--- src/rtl/seq_mag_comparator_pkg.sv ---
// Shared types for the sequential magnitude comparator: FSM state encoding
// and the one-hot {greater, equal, less} result codes.
package seq_mag_comparator_pkg;

  typedef enum logic [1:0] {
    IDLE = 2'd0,
    CMP  = 2'd1,
    DONE = 2'd2
  } state_e;

  // Result flags packed as {A_greater, A_equal, A_less}
  localparam logic [2:0] RES_NONE = 3'b000;
  localparam logic [2:0] RES_GT   = 3'b100;
  localparam logic [2:0] RES_EQ   = 3'b010;
  localparam logic [2:0] RES_LT   = 3'b001;

endpackage

--- src/rtl/seq_mag_comparator_chunk_cmp.sv ---
// Combinational CHUNK-wide magnitude compare; is_signed selects two's-complement
// ordering by inverting the sign bits before an unsigned compare.
module chunk_cmp #(
  parameter int CHUNK = 4
) (
  input  logic [CHUNK-1:0] a,
  input  logic [CHUNK-1:0] b,
  input  logic             is_signed,
  output logic             gt,
  output logic             eq,
  output logic             lt
);

  logic [CHUNK-1:0] a_s;
  logic [CHUNK-1:0] b_s;

  // Bias the operands into unsigned order, then compare
  always_comb begin
    a_s = a;
    b_s = b;
    if (is_signed) begin
      a_s[CHUNK-1] = ~a[CHUNK-1];
      b_s[CHUNK-1] = ~b[CHUNK-1];
    end else begin
      a_s = a;
      b_s = b;
    end
    gt = (a_s > b_s);
    eq = (a_s == b_s);
    lt = (a_s < b_s);
  end

endmodule

--- src/rtl/seq_mag_comparator.sv ---
// Compares two WIDTH-bit operands CHUNK bits per cycle from the MSB down,
// exiting early on the first differing chunk; valid/ready on both sides.
module seq_mag_comparator
  import seq_mag_comparator_pkg::*;
#(
  parameter int WIDTH = 16,
  parameter int CHUNK = 4
) (
  input  logic                                clk,
  input  logic                                rst,
  input  logic                                in_valid,
  output logic                                in_ready,
  input  logic [WIDTH-1:0]                    A,
  input  logic [WIDTH-1:0]                    B,
  input  logic                                signed_mode,
  output logic                                out_valid,
  input  logic                                out_ready,
  output logic                                A_greater,
  output logic                                A_equal,
  output logic                                A_less,
  output logic [$clog2(WIDTH/((CHUNK < 1) ? 1 : CHUNK)+1)-1:0] chunks_used
);

  localparam int CHUNK_SAFE = (CHUNK < 1) ? 1 : CHUNK;
  localparam int NCHUNK     = WIDTH / CHUNK_SAFE;
  localparam int CNT_W      = $clog2(NCHUNK + 1);
  localparam int IDX_W      = (NCHUNK > 1) ? $clog2(NCHUNK) : 1;

  generate
    if ((CHUNK < 1) || ((WIDTH % CHUNK_SAFE) != 0)) begin : g_bad_cfg
      $error("seq_mag_comparator: WIDTH must be a non-zero multiple of CHUNK >= 1");
    end
  endgenerate

  state_e                 state_r;
  state_e                 state_s;
  logic [WIDTH-1:0]       a_r;
  logic [WIDTH-1:0]       b_r;
  logic                   signed_r;
  logic [IDX_W-1:0]       idx_r;
  logic [CNT_W-1:0]       cnt_r;
  logic [2:0]             res_r;
  logic [CHUNK_SAFE-1:0]  chunk_a_s;
  logic [CHUNK_SAFE-1:0]  chunk_b_s;
  logic                   top_signed_s;
  logic                   gt_s;
  logic                   eq_s;
  logic                   lt_s;
  logic                   last_s;

  assign chunk_a_s    = a_r[idx_r*CHUNK_SAFE +: CHUNK_SAFE];
  assign chunk_b_s    = b_r[idx_r*CHUNK_SAFE +: CHUNK_SAFE];
  assign top_signed_s = signed_r && (idx_r == IDX_W'(NCHUNK - 1));
  assign last_s       = (idx_r == {IDX_W{1'b0}});

  chunk_cmp #(.CHUNK(CHUNK_SAFE)) u_chunk_cmp (
    .a         (chunk_a_s),
    .b         (chunk_b_s),
    .is_signed (top_signed_s),
    .gt        (gt_s),
    .eq        (eq_s),
    .lt        (lt_s)
  );

  // FSM state register
  always_ff @(posedge clk or posedge rst) begin
    if (rst) begin
      state_r <= IDLE;
    end else begin
      state_r <= state_s;
    end
  end

  // Next-state logic
  always_comb begin
    state_s = state_r;
    case (state_r)
      IDLE:    if (in_valid) state_s = CMP; else state_s = IDLE;
      CMP:     if (!eq_s || last_s) state_s = DONE; else state_s = CMP;
      DONE:    if (out_ready) state_s = IDLE; else state_s = DONE;
      default: state_s = IDLE;
    endcase
  end

  // Operand capture, chunk walk and result registers
  always_ff @(posedge clk or posedge rst) begin
    if (rst) begin
      a_r      <= {WIDTH{1'b0}};
      b_r      <= {WIDTH{1'b0}};
      signed_r <= 1'b0;
      idx_r    <= {IDX_W{1'b0}};
      cnt_r    <= {CNT_W{1'b0}};
      res_r    <= RES_NONE;
    end else begin
      case (state_r)
        IDLE: begin
          if (in_valid) begin
            a_r      <= A;
            b_r      <= B;
            signed_r <= signed_mode;
            idx_r    <= IDX_W'(NCHUNK - 1);
            cnt_r    <= {CNT_W{1'b0}};
            res_r    <= RES_NONE;
          end
        end
        CMP: begin
          cnt_r <= cnt_r + CNT_W'(1);
          if (gt_s) begin
            res_r <= RES_GT;
          end else if (lt_s) begin
            res_r <= RES_LT;
          end else if (last_s) begin
            res_r <= RES_EQ;
          end else begin
            idx_r <= idx_r - IDX_W'(1);
          end
        end
        DONE: begin
          // Flags must read zero again once the result has been taken
          if (out_ready) res_r <= RES_NONE;
        end
        default: res_r <= RES_NONE;
      endcase
    end
  end

  assign in_ready                      = (state_r == IDLE);
  assign out_valid                     = (state_r == DONE);
  assign {A_greater, A_equal, A_less}  = res_r;
  assign chunks_used                   = cnt_r;

endmodule

--- config.mk ---
export PLATFORM = ihp-sg13g2
export DESIGN_NAME = seq_mag_comparator
export DESIGN_NICKNAME = d
export VERILOG_FILES = /design/src/rtl/seq_mag_comparator_pkg.sv /design/src/rtl/seq_mag_comparator_chunk_cmp.sv /design/src/rtl/seq_mag_comparator.sv
export SDC_FILE = /design/constraint.sdc
export NUM_CORES = 1
export LEC_CHECK = 0
export BUFFER_PORTS_ARGS = -buffer_cell sg13g2_buf_2
export CAP_MARGIN = 10
export CORE_MARGIN = 24
export CORE_UTILIZATION = 55
export DETAILED_ROUTE_END_ITERATION = 16
export GPL_ROUTABILITY_DRIVEN = 1
export PLACE_DENSITY = 0.81
export SETUP_SLACK_MARGIN = 0.15
export SYNTH_ARGS = -nofsm -noshare
export SYNTH_HDL_FRONTEND = slang
export SYNTH_SLANG_ARGS = --single-unit
--- constraint.sdc ---
create_clock -name clk -period 1.7 [get_ports clk]
set_input_delay 0.255 -clock clk [delete_from_list [all_inputs] [get_ports clk]]
set_output_delay 0.255 -clock clk [all_outputs]
set_load 0.01 [all_outputs]
* Yosys cells after proc, flatten, opt, wreduce, memory -nomap -nowiden *
Index checks and enable logic that the tools add are counted.

storage, ports and cells
  logic and storage cells = 53
  register bits = 43
  bits of input ports = 37
  output and inout port bits = 8

operators by class
  order comparisons = 2
  equality and inequality tests = 10
  bitwise logic cells = 2
  muxes and demuxes = 18
  add/sub/neg operators = 2
  reduce and logical (&&, ||, !) cells = 10
  shift-type cells = 2

operators with widths
  operator                                              count
  variable part select 16 x 5 -> 4 bit                  2
  2-to-1 mux 3 bit                                      5
  2-to-1 mux 2 bit                                      6
  case mux 3 bit (3 select lines)                       1
  != test 2 bit (second input constant)                 4
  case mux 2 bit (3 select lines)                       1
  case mux 3 bit (2 select lines)                       1
  AND reduction 5 bit                                   1
  equality test 2 bit (second input constant)           2
  equality test 4 bit                                   1
  greater-than comparator 4 bit                         1
  zero test 2 bit                                       2
  < comparator 4 bit                                    1
  != test 4 bit (second input constant)                 1
  case mux 2 bit (2 select lines)                       1
  AND reduction 2 bit                                   2
  adder 3 x 1 -> 3 bit (second input constant)          1
  2-to-1 mux 1 bit                                      3
  AND reduction 3 bit                                   1
  equality test 2 x 1 -> 1 bit (second input constant)  1
  != test 2 x 1 -> 1 bit (second input constant)        1
  NOT 1 bit                                             2
  nonzero test 2 bit                                    1
  subtractor 2 x 1 -> 2 bit (second input constant)     1
  other kinds (3)                                       3

* Depth between registers and ports, before layout *
Gate-level depths: netlist of the first run.

  word-level depth = 8
  depth in mapped cells = 8
  depth with buffers taken out = 7

* Modules after synthesis *
A second synthesis of the first run with hierarchy kept.

unflattened totals
  cell total of the unflattened synthesis = 164
  area total of the unflattened synthesis = 3,888.2 µm²

by module, submodules not included
  module              cells each  times used  area an instance (µm²)  seq. area each (µm²)
  seq_mag_comparator  141         1           3,652.3                 2,106.5
  chunk_cmp           23          1           235.9                   0.0

* Worst setup path before layout of the first run *
OpenSTA, ideal clock, no wires.

  path type = reg2reg
  from = reg idx_r[0]
  to = reg idx_r[0]
  required time = 1.573 ns
  buffers on the path = 1
  slack = 0.436 ns
  library setup time = 0.127 ns
  clock period less this slack = 1.264 ns
  arrival time = 1.137 ns
  stages on the path, launching flop included = 8
  cell sequence = dfrbpq_1 -> buf_16 -> mux4_1 -> a22oi_1 -> nand3b_1 -> nor3_2 -> nand3_1 -> a22oi_1

on the way
  longest elaborated chain between the ends = 6
  elaborated cells between the ends (all ways) = 20
  those cells by class = 1 x add/sub; 2 x order compare; 4 x eq/ne; 2 x shift; 6 x mux; 2 x bitwise; 3 x reduce/logical

ends and longest elaborated chain
  element                                                              line                                                                    RTL
  start: declaration                                                   seq_mag_comparator.sv:40                                                logic [IDX_W-1:0] idx_r;
  start signal: assignment                                             seq_mag_comparator.sv:91                                                idx_r <= {IDX_W{1'b0}};
  start signal: assignment                                             seq_mag_comparator.sv:101                                               idx_r <= IDX_W'(NCHUNK - 1);
  start signal: assignment                                             seq_mag_comparator.sv:115                                               idx_r <= idx_r - IDX_W'(1);
  variable part select 16 x 5 -> 4 bit (tied with other cells)         seq_mag_comparator.sv:51                                                assign chunk_a_s = a_r[idx_r*CHUNK_SAFE +: CHUNK_SAFE];
  NOT 1 bit (tied with other cells)                                    seq_mag_comparator_chunk_cmp.sv:22                                      a_s[CHUNK-1] = ~a[CHUNK-1];
  2-to-1 mux 1 bit                                                     seq_mag_comparator_chunk_cmp.sv:21                                      if (is_signed) begin
  < comparator 4 bit or greater-than comparator 4 bit (tied branches)  seq_mag_comparator_chunk_cmp.sv:30, seq_mag_comparator_chunk_cmp.sv:28
  != test 2 bit (no line)                                              n/a
  AND reduction 5 bit (no line)                                        n/a

Several ways; a longest one is shown, not always the timed one. The select of a mux whose other input is x is not followed.
A chain may end at the register's enable or synchronous reset.

* Worst setup path after layout of the first run *
  from = reg idx_r[1]
  to = reg idx_r[0]

on the way
  longest elaborated chain between the ends = 6
  elaborated cells between the ends (all ways) = 15
  those cells by class = 2 x order compare; 4 x eq/ne; 2 x shift; 2 x mux; 2 x bitwise; 3 x reduce/logical

ends and longest elaborated chain
  element                                                              line
  variable part select 16 x 5 -> 4 bit (tied with other cells)         seq_mag_comparator.sv:51
  NOT 1 bit (tied with other cells)                                    seq_mag_comparator_chunk_cmp.sv:22
  2-to-1 mux 1 bit                                                     seq_mag_comparator_chunk_cmp.sv:21
  < comparator 4 bit or greater-than comparator 4 bit (tied branches)  seq_mag_comparator_chunk_cmp.sv:30, seq_mag_comparator_chunk_cmp.sv:28
  != test 2 bit (no line)                                              n/a
  AND reduction 5 bit (no line) *                                      n/a

Every way passes the cells marked *; elsewhere a longest branch is shown, timed or not.

==> results of run 1 <==
==> critical path: cells and delay by family, from the launching register on <==
kind | cells | cell delay (ps)
compound gates | 3 | 340
flops | 1 | 280
simple gates | 4 | 540
buf+inv | 1 | 180
==> logic make-up after synthesis <==
kind of cell,share of synthesized area (%)
and+or+nand+nor,10.7
DFF,55.6
muxes,21.8
AOI/OAI and AO/OA,6.27
buffers and inverters,4.79
xor gates and xnor gates,0.766
==> placed cells by master (no fill, tap or decap) <==
cell / synthesis / final
mux2_1: 33 / 33
a21o_1: 1 / 1
mux4_1: 6 / 6
nand3b_1: 1 / 1
nand2_1: 8 / 8
or3_2: 1 / 1
buf_1: 4 / 14
nor2b_1: 10 / 10
and2_1: 3 / 3
nor3_2: 1 / 1
dfrbpq_1: 43 / 41
a221oi_1: 1 / 1
nand3_1: 6 / 6
nor2_1: 8 / 8
inv_1: 7 / 12
buf_8: 1 / 1
xnor2_1: 2 / 2
o21ai_1: 6 / 6
buf_4: 0 / 9
nand2b_1: 5 / 5
a22oi_1: 6 / 6
nor3_1: 2 / 2
dfrbpq_2: 0 / 2
a21oi_1: 10 / 10
nor2_2: 1 / 1
buf_2: 0 / 44
==> what timing repair did <==
| item | CTS | global route |
|---|---|---|
| endpoints found under the setup margin | 0 | 6 |
| hold buffers | 0 | 0 |
| gates resized for setup | 0 | 2 |
==> sequential cells by signal, summed over array words and instances (netlist names) <==
| register | count |
|---|---|
| a_r | 16 |
| b_r | 16 |
| chunks_used | 3 |
| idx_r | 2 |
| res_r | 3 |
| signed_r | 1 |
| state_r | 2 |
==> worst paths after layout <==
path	to	cells past startpoint	from	slack, ps
setup / recovery	idx_r[0]	8	idx_r[1]	230
hold / removal	a_r[1]	2	A[1]	210
setup reg to reg	idx_r[0]	8	idx_r[1]	230
hold reg to reg	chunks_used[2]	1	chunks_used[2]	300
max in group asynchronous	b_r[5]	4	rst	890
min in group asynchronous	b_r[2]	2	rst	380
==> area by class of cell <==
type	count	area share [%]
clock inverters	5	0.628
clock buffers	9	3.02
inverters	7	0.880
multi-input cells	111	34.6
repair buffers	59	12.1
flip-flops and latches	43	48.7
==> per-stage QoR <==
| step | instance area [um^2] | instances |
|---|---|---|
| 2_1_floorplan | 3790 | 168 |
| 3_3_place_gp | 4170 | 220 |
| 3_5_place_dp | 4170 | 220 |
| 4_1_cts | 4330 | 234 |
| 5_1_grt | 4330 | 234 |
| 6_report | 4330 | 234 |
==> routing by layer <==
layer	vias up	GRT usage, %
Metal1	768	-
Metal2	663	14.6
Metal3	54	8.30
Metal4	0	0
Metal5	-	0
==> power by group <==
part / switching (W) / internal, W / total, W
clock: 0.000229 / 0.000203 / 0.000432
combinational: 0.000484 / 0.000627 / 0.00111
sequential: 0.000220 / 0.00199 / 0.00221
total: 0.000933 / 0.00282 / 0.00375
==> flow_metrics.env, run 1 <==
export IMPL_status="finished clean"
export IMPL_syn_instance_count=168
export IMPL_final_hold_viol_count=0
export IMPL_post_route_util_pct=66.1
export IMPL_insertion_delay_ps=230
export IMPL_drtIter0Drc=66
export IMPL_period_needed_ps=1470
export IMPL_drive_above_1_share_pct=25.2
export IMPL_core_mm2=0.00655
export IMPL_max_vdd_ir_drop_uv=6230
export IMPL_ios=45
export IMPL_avgRoutedWirePerCell_um=28.6
export IMPL_clk_pin_slew_ps=40
export IMPL_worstMarginPinSlew_ps=281
export IMPL_syn_num_nets=205
export IMPL_grt_start_max_net_pins=9
export IMPL_viasPerCell=6.35
export IMPL_synthTopCellsByCount="dfrbpq_1, mux2_1, a21oi_1, nor2b_1"
export IMPL_initial_utilization_pct=57.8
export IMPL_place_gp_congestion=0.498
export IMPL_cp_start_kind="flip-flop"
export IMPL_cts_tree="built"
export IMPL_timing_fmax_ghz=0.681
export IMPL_die_y_um=131
export IMPL_drc=0
export IMPL_drv_slew=0
export IMPL_grt_util_all_layers_pct=5.54
export IMPL_routed_top_layer="Metal4"
export IMPL_wirelength_metal2_mm=3.66
export IMPL_nWellTaps=0
export IMPL_port_buffers=44
export IMPL_synth_area_leaders="dfrbpq_1, mux2_1, mux4_1"
export IMPL_power_w=0.00375
export IMPL_cts_root_buf="buf_4"
export IMPL_critical_path_class="reg -> reg"
export IMPL_p_per_area_mw_per_mm2=867
export IMPL_finalWirelength_mm=6.70
export IMPL_slew_headroom_pct=88.8
export IMPL_ys_ff_latch=43
export IMPL_grt_setup_unrepaired="no"
export IMPL_finClkSkew_ps=4.36
export IMPL_min_period_over_period_pct=86.4
export IMPL_cap_viol_max_count=0
export IMPL_numCtsBuffers=9
export IMPL_cts_htree_levels=3
export IMPL_endpoint_kind="flip-flop"
export IMPL_nFillCells=305
export IMPL_grt_pass1_vias=1549
export IMPL_crit_fanout=8
export IMPL_cp_required_ps=1800
export IMPL_crit_path_top_delay_cell="dfrbpq_2"
export IMPL_synth_top_area_share_pct=55.6
export IMPL_p_leak_nw=170
export IMPL_critical_path_max_stage_delay_ps=280
export IMPL_setup_tns_ps=0
export IMPL_yosysWarningCount=1
export IMPL_post_synth_top_area_cell="dfrbpq_1"
export IMPL_ff_latch_area_mm2=0.00211
export IMPL_ant_nets=0
export IMPL_fanout_violations=0
export IMPL_clock_sinks=43
export IMPL_yosysMostFrequentCell="dfrbpq_1"
export IMPL_antenna_cells=0
export IMPL_crit_arrival_ps=1570
export IMPL_ys_flop_type="dfrbpq_1"
export IMPL_hold_class="in -> reg"
export IMPL_multi_input_area_mm2=0.00150
export IMPL_wl_metal3_mm=2.82
export IMPL_synthDistinctLibCells=24
export IMPL_nNetsFinal=268
export IMPL_grt_pass1_wl_mm=10.4
export IMPL_first_pass_iters=4
export IMPL_setup_viol=0
export IMPL_cp_cell_sequence="buf_1 -> nor2b_1 -> a221oi_1 -> a21oi_1 -> nand2b_1 -> nor3_2 -> nand3_1 -> a22oi_1"
export IMPL_syn_area_mm2=0.00379
export IMPL_avgSynthCellArea_um2=22.6
export IMPL_antenna_found_initial=0
export IMPL_grt_ovfl_total=0
export IMPL_place_ws_ps=180
export IMPL_dr_total_vias=1485
export IMPL_postCtsSetupRepairBufs=0
export IMPL_num_rows=21
export IMPL_dp_hpwl_mm=5.40
export IMPL_area_growth_pct=14.3
export IMPL_chipWidth_um=131
export IMPL_hold_ws_ps=212
export IMPL_ys_seq_area_share_pct=55.6
export IMPL_cts_max_path_buffers=2
export IMPL_wl_metal4_um=222
export IMPL_layout_setup_ws_ps=231
export IMPL_die_area_mm2=0.0172
(Power assumes the default switching activity.)
==> run 2, diff against run 1 <==
CORE_ASPECT_RATIO = 1.75   (was unset)
==> flow_metrics.env, run 2 (synthesized netlist as in run 1, its figures left out) <==
export IMPL_status="finished clean"
export IMPL_insertion_delay_ps=230
export IMPL_clock_sinks=43
export IMPL_clk_pin_slew_ps=50
export IMPL_hold_buffers=0
export IMPL_p_leak_nw=169
export IMPL_crit_arrival_ps=1560
export IMPL_die_area_mm2=0.0175
export IMPL_cts_htree_levels=3
export IMPL_place_gp_congestion=0.513
export IMPL_fanout_violations=0
export IMPL_port_buffers=44
export IMPL_dr_total_vias=1493
export IMPL_period_needed_ps=1460
export IMPL_wirelength_metal2_mm=4.35
export IMPL_grt_start_max_net_pins=9
export IMPL_wl_metal4_um=307
export IMPL_layout_setup_ws_ps=238
export IMPL_hold_class="in -> reg"
export IMPL_max_vdd_ir_drop_uv=5830
export IMPL_drv_slew=0
export IMPL_routed_top_layer="Metal5"
export IMPL_cts_tree="built"
export IMPL_numCtsBuffers=9
export IMPL_slew_headroom_pct=89.6
export IMPL_antenna_found_initial=0
export IMPL_setup_tns_ps=0
export IMPL_final_hold_viol_count=0
export IMPL_drive_above_1_share_pct=25.7
export IMPL_crit_fanout=8
export IMPL_mostFrequentLayoutCells="buf_2, dfrbpq_1, mux2_1"
export IMPL_chipWidth_um=111
export IMPL_cts_max_path_buffers=2
export IMPL_min_period_over_period_pct=86.0
export IMPL_core_mm2=0.00660
export IMPL_layout_commonest_cell="buf_2"
export IMPL_critical_path_class="reg -> reg"
export IMPL_grt_ovfl_total=0
export IMPL_worstMarginPinSlew_ps=260
export IMPL_cp_required_ps=1800
export IMPL_setup_viol=0
export IMPL_timing_fmax_ghz=0.684
export IMPL_placed_cell_area_mm2=0.00417
export IMPL_grt_setup_unrepaired="no"
export IMPL_grt_pass1_wl_mm=10.4
export IMPL_largestRegisters="a_r (16), b_r (16)"
export IMPL_endpoint_kind="flip-flop"
export IMPL_post_route_util_pct=65.8
export IMPL_cap_viol_max_count=0
export IMPL_cts_root_buf="buf_4"
export IMPL_drtIter0Drc=131
export IMPL_ant_nets=0
export IMPL_ios=45
export IMPL_dp_hpwl_mm=5.70
export IMPL_wl_metal3_mm=2.37
export IMPL_die_y_um=158
export IMPL_area_growth_pct=14.8
export IMPL_nNetsFinal=271
export IMPL_p_per_area_mw_per_mm2=866
export IMPL_drc=0
export IMPL_finClkSkew_ps=8.79
export IMPL_initial_utilization_pct=57.4
export IMPL_grt_util_all_layers_pct=5.79
export IMPL_finalInstanceArea_mm2=0.00435
export IMPL_cp_start_kind="flip-flop"
export IMPL_antenna_cells=0
export IMPL_avgRoutedWirePerCell_um=29.7
export IMPL_place_ws_ps=227
export IMPL_grt_pass1_vias=1493
export IMPL_num_rows=28
export IMPL_nWellTaps=0
export IMPL_viasPerCell=6.30
export IMPL_finalWirelength_mm=7.04
export IMPL_first_pass_iters=5
run 2: cell types whose count changed in the layout (fill, tap and decap cells not counted):
cell and change:
buf_2 +3, buf_4 +1, buf_8 -1, dfrbpq_1 +1, dfrbpq_2 -1
run 2: critical path, cell delays in order (launching register included):
cell and delay (ps):
dfrbpq_1 240, buf_4 160, mux4_1 180, inv_1 40
a22oi_1 110, nand3b_1 160, nor3_2 200, nand3_1 120
a22oi_1 100
run 2: final timing paths:
path / startpoint / to / slack, ps / depth (start not counted)
min in group asynchronous: rst / a_r[10] / 280 / 2
max in group asynchronous: rst / res_r[2] / 930 / 4
worst min-delay path: out_ready / state_r[1] / 220 / 3
worst max-delay path: idx_r[1] / idx_r[0] / 240 / 8
worst min register to register: a_r[12] / a_r[12] / 320 / 1
worst max register to register: idx_r[1] / idx_r[0] / 240 / 8
run 2: metrics by stage:
step	std cells	total power (W)	hold WS, ps
floorplan	168	0.00306	299
global placement	221	0.00327	284
detailed placement	221	0.00334	295
CTS	235	0.00376	213
global route	237	0.00396	194
finish	237	0.00377	222
run 2: per-layer routing:
metal   GRT usage [%]  vias up
Metal1              -      774
Metal2           18.2      663
Metal3           6.55       54
Metal4         0.0841        2
Metal5              0        -
run 2: power by group:
| group | internal, W | switching [W] |
|---|---|---|
| clock network | 0.000203 | 0.000220 |
| logic | 0.000640 | 0.000479 |
| registers | 0.00199 | 0.000233 |
| total | 0.00283 | 0.000933 |
run 2: timing repair:
item	in CTS	in global routing
endpoints found under the setup margin	0	7
endpoints found under the hold margin	0	0
resized for setup	0	2
setup buffers	0	2
run 2: layout make-up:
cell class	instances	area, um^2
Clock inverter	5	27.2
Clock buffer	9	131
Timing Repair Buffer	62	543
Fill cell	313	2260
Inverter	7	38.1
Multi-Input combinational cell	111	1500
Sequential cell	43	2110
==> run 3, diff against run 2 <==
CELL_PAD_IN_SITES_DETAIL_PLACEMENT = 0   (was unset)
CELL_PAD_IN_SITES_GLOBAL_PLACEMENT = 1   (was unset)
CORE_UTILIZATION = 45   (was 55)
PLACE_DENSITY = unset   (was 0.81)
PLACE_DENSITY_LB_ADDON = 0.1   (was unset)
RECOVER_POWER = 25   (was unset)
==> flow_metrics.env, run 3 (synthesized netlist as in run 1, its figures left out) <==
export IMPL_num_rows=31
export IMPL_power_w=0.00375
export IMPL_insertion_delay_ps=230
export IMPL_grt_pass1_vias=1606
export IMPL_finClkSkew_ps=5.68
export IMPL_max_vdd_ir_drop_uv=7110
export IMPL_cts_root_buf="buf_4"
export IMPL_cp_start_kind="flip-flop"
export IMPL_endpoint_kind="flip-flop"
export IMPL_dp_hpwl_mm=5.60
export IMPL_wl_metal4_um=28
export IMPL_grt_setup_unrepaired="no"
export IMPL_die_y_um=169
export IMPL_hold_class="in -> reg"
export IMPL_routed_top_layer="Metal4"
export IMPL_setup_tns_ps=0
export IMPL_area_growth_pct=14.5
export IMPL_hold_end="a_r[0]"
export IMPL_fanout_violations=0
export IMPL_cts_tree="built"
export IMPL_crit_buf_inv=1
export IMPL_place_gp_congestion=0.520
export IMPL_worstReg2RegEnd="idx_r[0]"
export IMPL_period_needed_ps=1430
export IMPL_grt_util_all_layers_pct=5.07
export IMPL_min_from="A[0]"
export IMPL_hold_buffers=0
export IMPL_drv_slew=0
export IMPL_rr_worst_depth=7
export IMPL_die_area_mm2=0.0199
export IMPL_min_period_over_period_pct=83.9
export IMPL_grt_ovfl_total=0
export IMPL_final_hold_viol_count=0
export IMPL_status="finished clean"
export IMPL_nWellTaps=0
export IMPL_grt_pass1_wl_mm=10.7
export IMPL_avgRoutedWirePerCell_um=29.0
export IMPL_critical_path_max_stage_delay_ps=260
export IMPL_drive_above_1_share_pct=26.7
export IMPL_clock_sinks=43
export IMPL_path_delay_family="simple AND/OR/NAND/NOR gates"
export IMPL_p_per_area_mw_per_mm2=864
export IMPL_drtIter0Drc=63
export IMPL_slew_headroom_pct=89.6
export IMPL_drc=0
export IMPL_cp_cell_sequence="buf_2 -> mux4_1 -> xnor2_1 -> nand3b_1 -> nor3_2 -> nand3_1 -> a22oi_1"
export IMPL_ant_nets=0
export IMPL_cap_viol_max_count=0
export IMPL_clk_pin_slew_ps=40
export IMPL_port_buffers=44
export IMPL_r2r_start="idx_r[1]"
export IMPL_first_pass_iters=4
export IMPL_antenna_cells=0
export IMPL_r2r_setup_slack_ps=270
export IMPL_dr_total_vias=1425
export IMPL_crit_arrival_ps=1530
export IMPL_setup_viol=0
export IMPL_mostFrequentLayoutCells="buf_2, dfrbpq_1, mux2_1"
export IMPL_chipWidth_um=117
export IMPL_core_mm2=0.00810
export IMPL_p_leak_nw=261
export IMPL_wirelength_metal2_mm=4.17
export IMPL_cts_htree_levels=3
export IMPL_worstMarginPinSlew_ps=260
export IMPL_crit_path_top_delay_cell="dfrbpq_2"
export IMPL_nNetsFinal=270
export IMPL_crit_fanout=7
export IMPL_numCtsBuffers=9
export IMPL_cts_max_path_buffers=2
export IMPL_critical_path_class="reg -> reg"
export IMPL_largestRegisters="a_r (16), b_r (16)"
export IMPL_initial_utilization_pct=46.8
export IMPL_grt_start_max_net_pins=9
export IMPL_wl_metal3_mm=2.64
export IMPL_layout_commonest_cell="buf_2"
export IMPL_ios=45
export IMPL_cp_required_ps=1810
export IMPL_viasPerCell=6.04
export IMPL_timing_fmax_ghz=0.701
export IMPL_antenna_found_initial=0
export IMPL_finalWirelength_mm=6.84
export IMPL_place_ws_ps=168
export IMPL_layout_setup_ws_ps=273
export IMPL_hold_path_depth=2
run 3: changes by cell type in the layout (fill, tap and decap cells not counted):
cell,delta
dfrbpq_1,-1
buf_4,-1
dfrbpq_2,+1
buf_2,+2
buf_1,-2
run 3: cell type report:
type                       instances  area [um^2]
fill                             440         3760
sequential                        43         2110
multi-input combinational        111         1500
timing repair buffer              61          532
clock buffer                       9          131
inverter                           7         38.1
clock inverter                     5         27.2
run 3: repair_timing:
action | in CTS | in global routing
setup buffers | 0 | 1
gates resized for setup | 0 | 3
endpoints found under the setup margin | 0 | 7
run 3: worst register-to-register path: stages (launching register included):
cell	delay [ps]
dfrbpq_2	260
buf_2	130
mux4_1	250
xnor2_1	90
nand3b_1	150
nor3_2	220
nand3_1	130
a22oi_1	80
run 3: how the worst max path moves through the flow:
stage,startpoint,to,slack (ps),cells past startpoint
after global routing,idx_r[1],idx_r[0],200,9
final,idx_r[1],idx_r[0],270,7
after global placement,idx_r[0],idx_r[0],210,6
after floorplan,idx_r[0],idx_r[0],440,7
after detailed placement,idx_r[1],idx_r[0],170,9
after CTS,idx_r[0],idx_r[0],150,6
run 3: routing by layer:
layer / up-vias / track usage (%)
Metal2: 644 / 14.3
Metal5: - / 0
Metal3: 8 / 6.91
Metal4: 0 / 0
Metal1: 773 / -
run 3: where the power goes:
part | switching [W] | internal, W
sequential | 0.000218 | 0.00199
combinational | 0.000477 | 0.000636
clock | 0.000225 | 0.000203
total | 0.000919 | 0.00283
run 3: metrics by stage:
| stage | utilization (%) | hold slack, ps | cells | area, um^2 |
|---|---|---|---|---|
| floorplan | - | 299 | 168 | 3790 |
| detailed placement | 51.5 | 302 | 221 | 4170 |
| CTS | 53.4 | 200 | 235 | 4330 |
| finish | 53.6 | 213 | 236 | 4340 |
| global route | 53.6 | 182 | 236 | 4340 |
| global placement | 51.5 | 283 | 221 | 4170 |
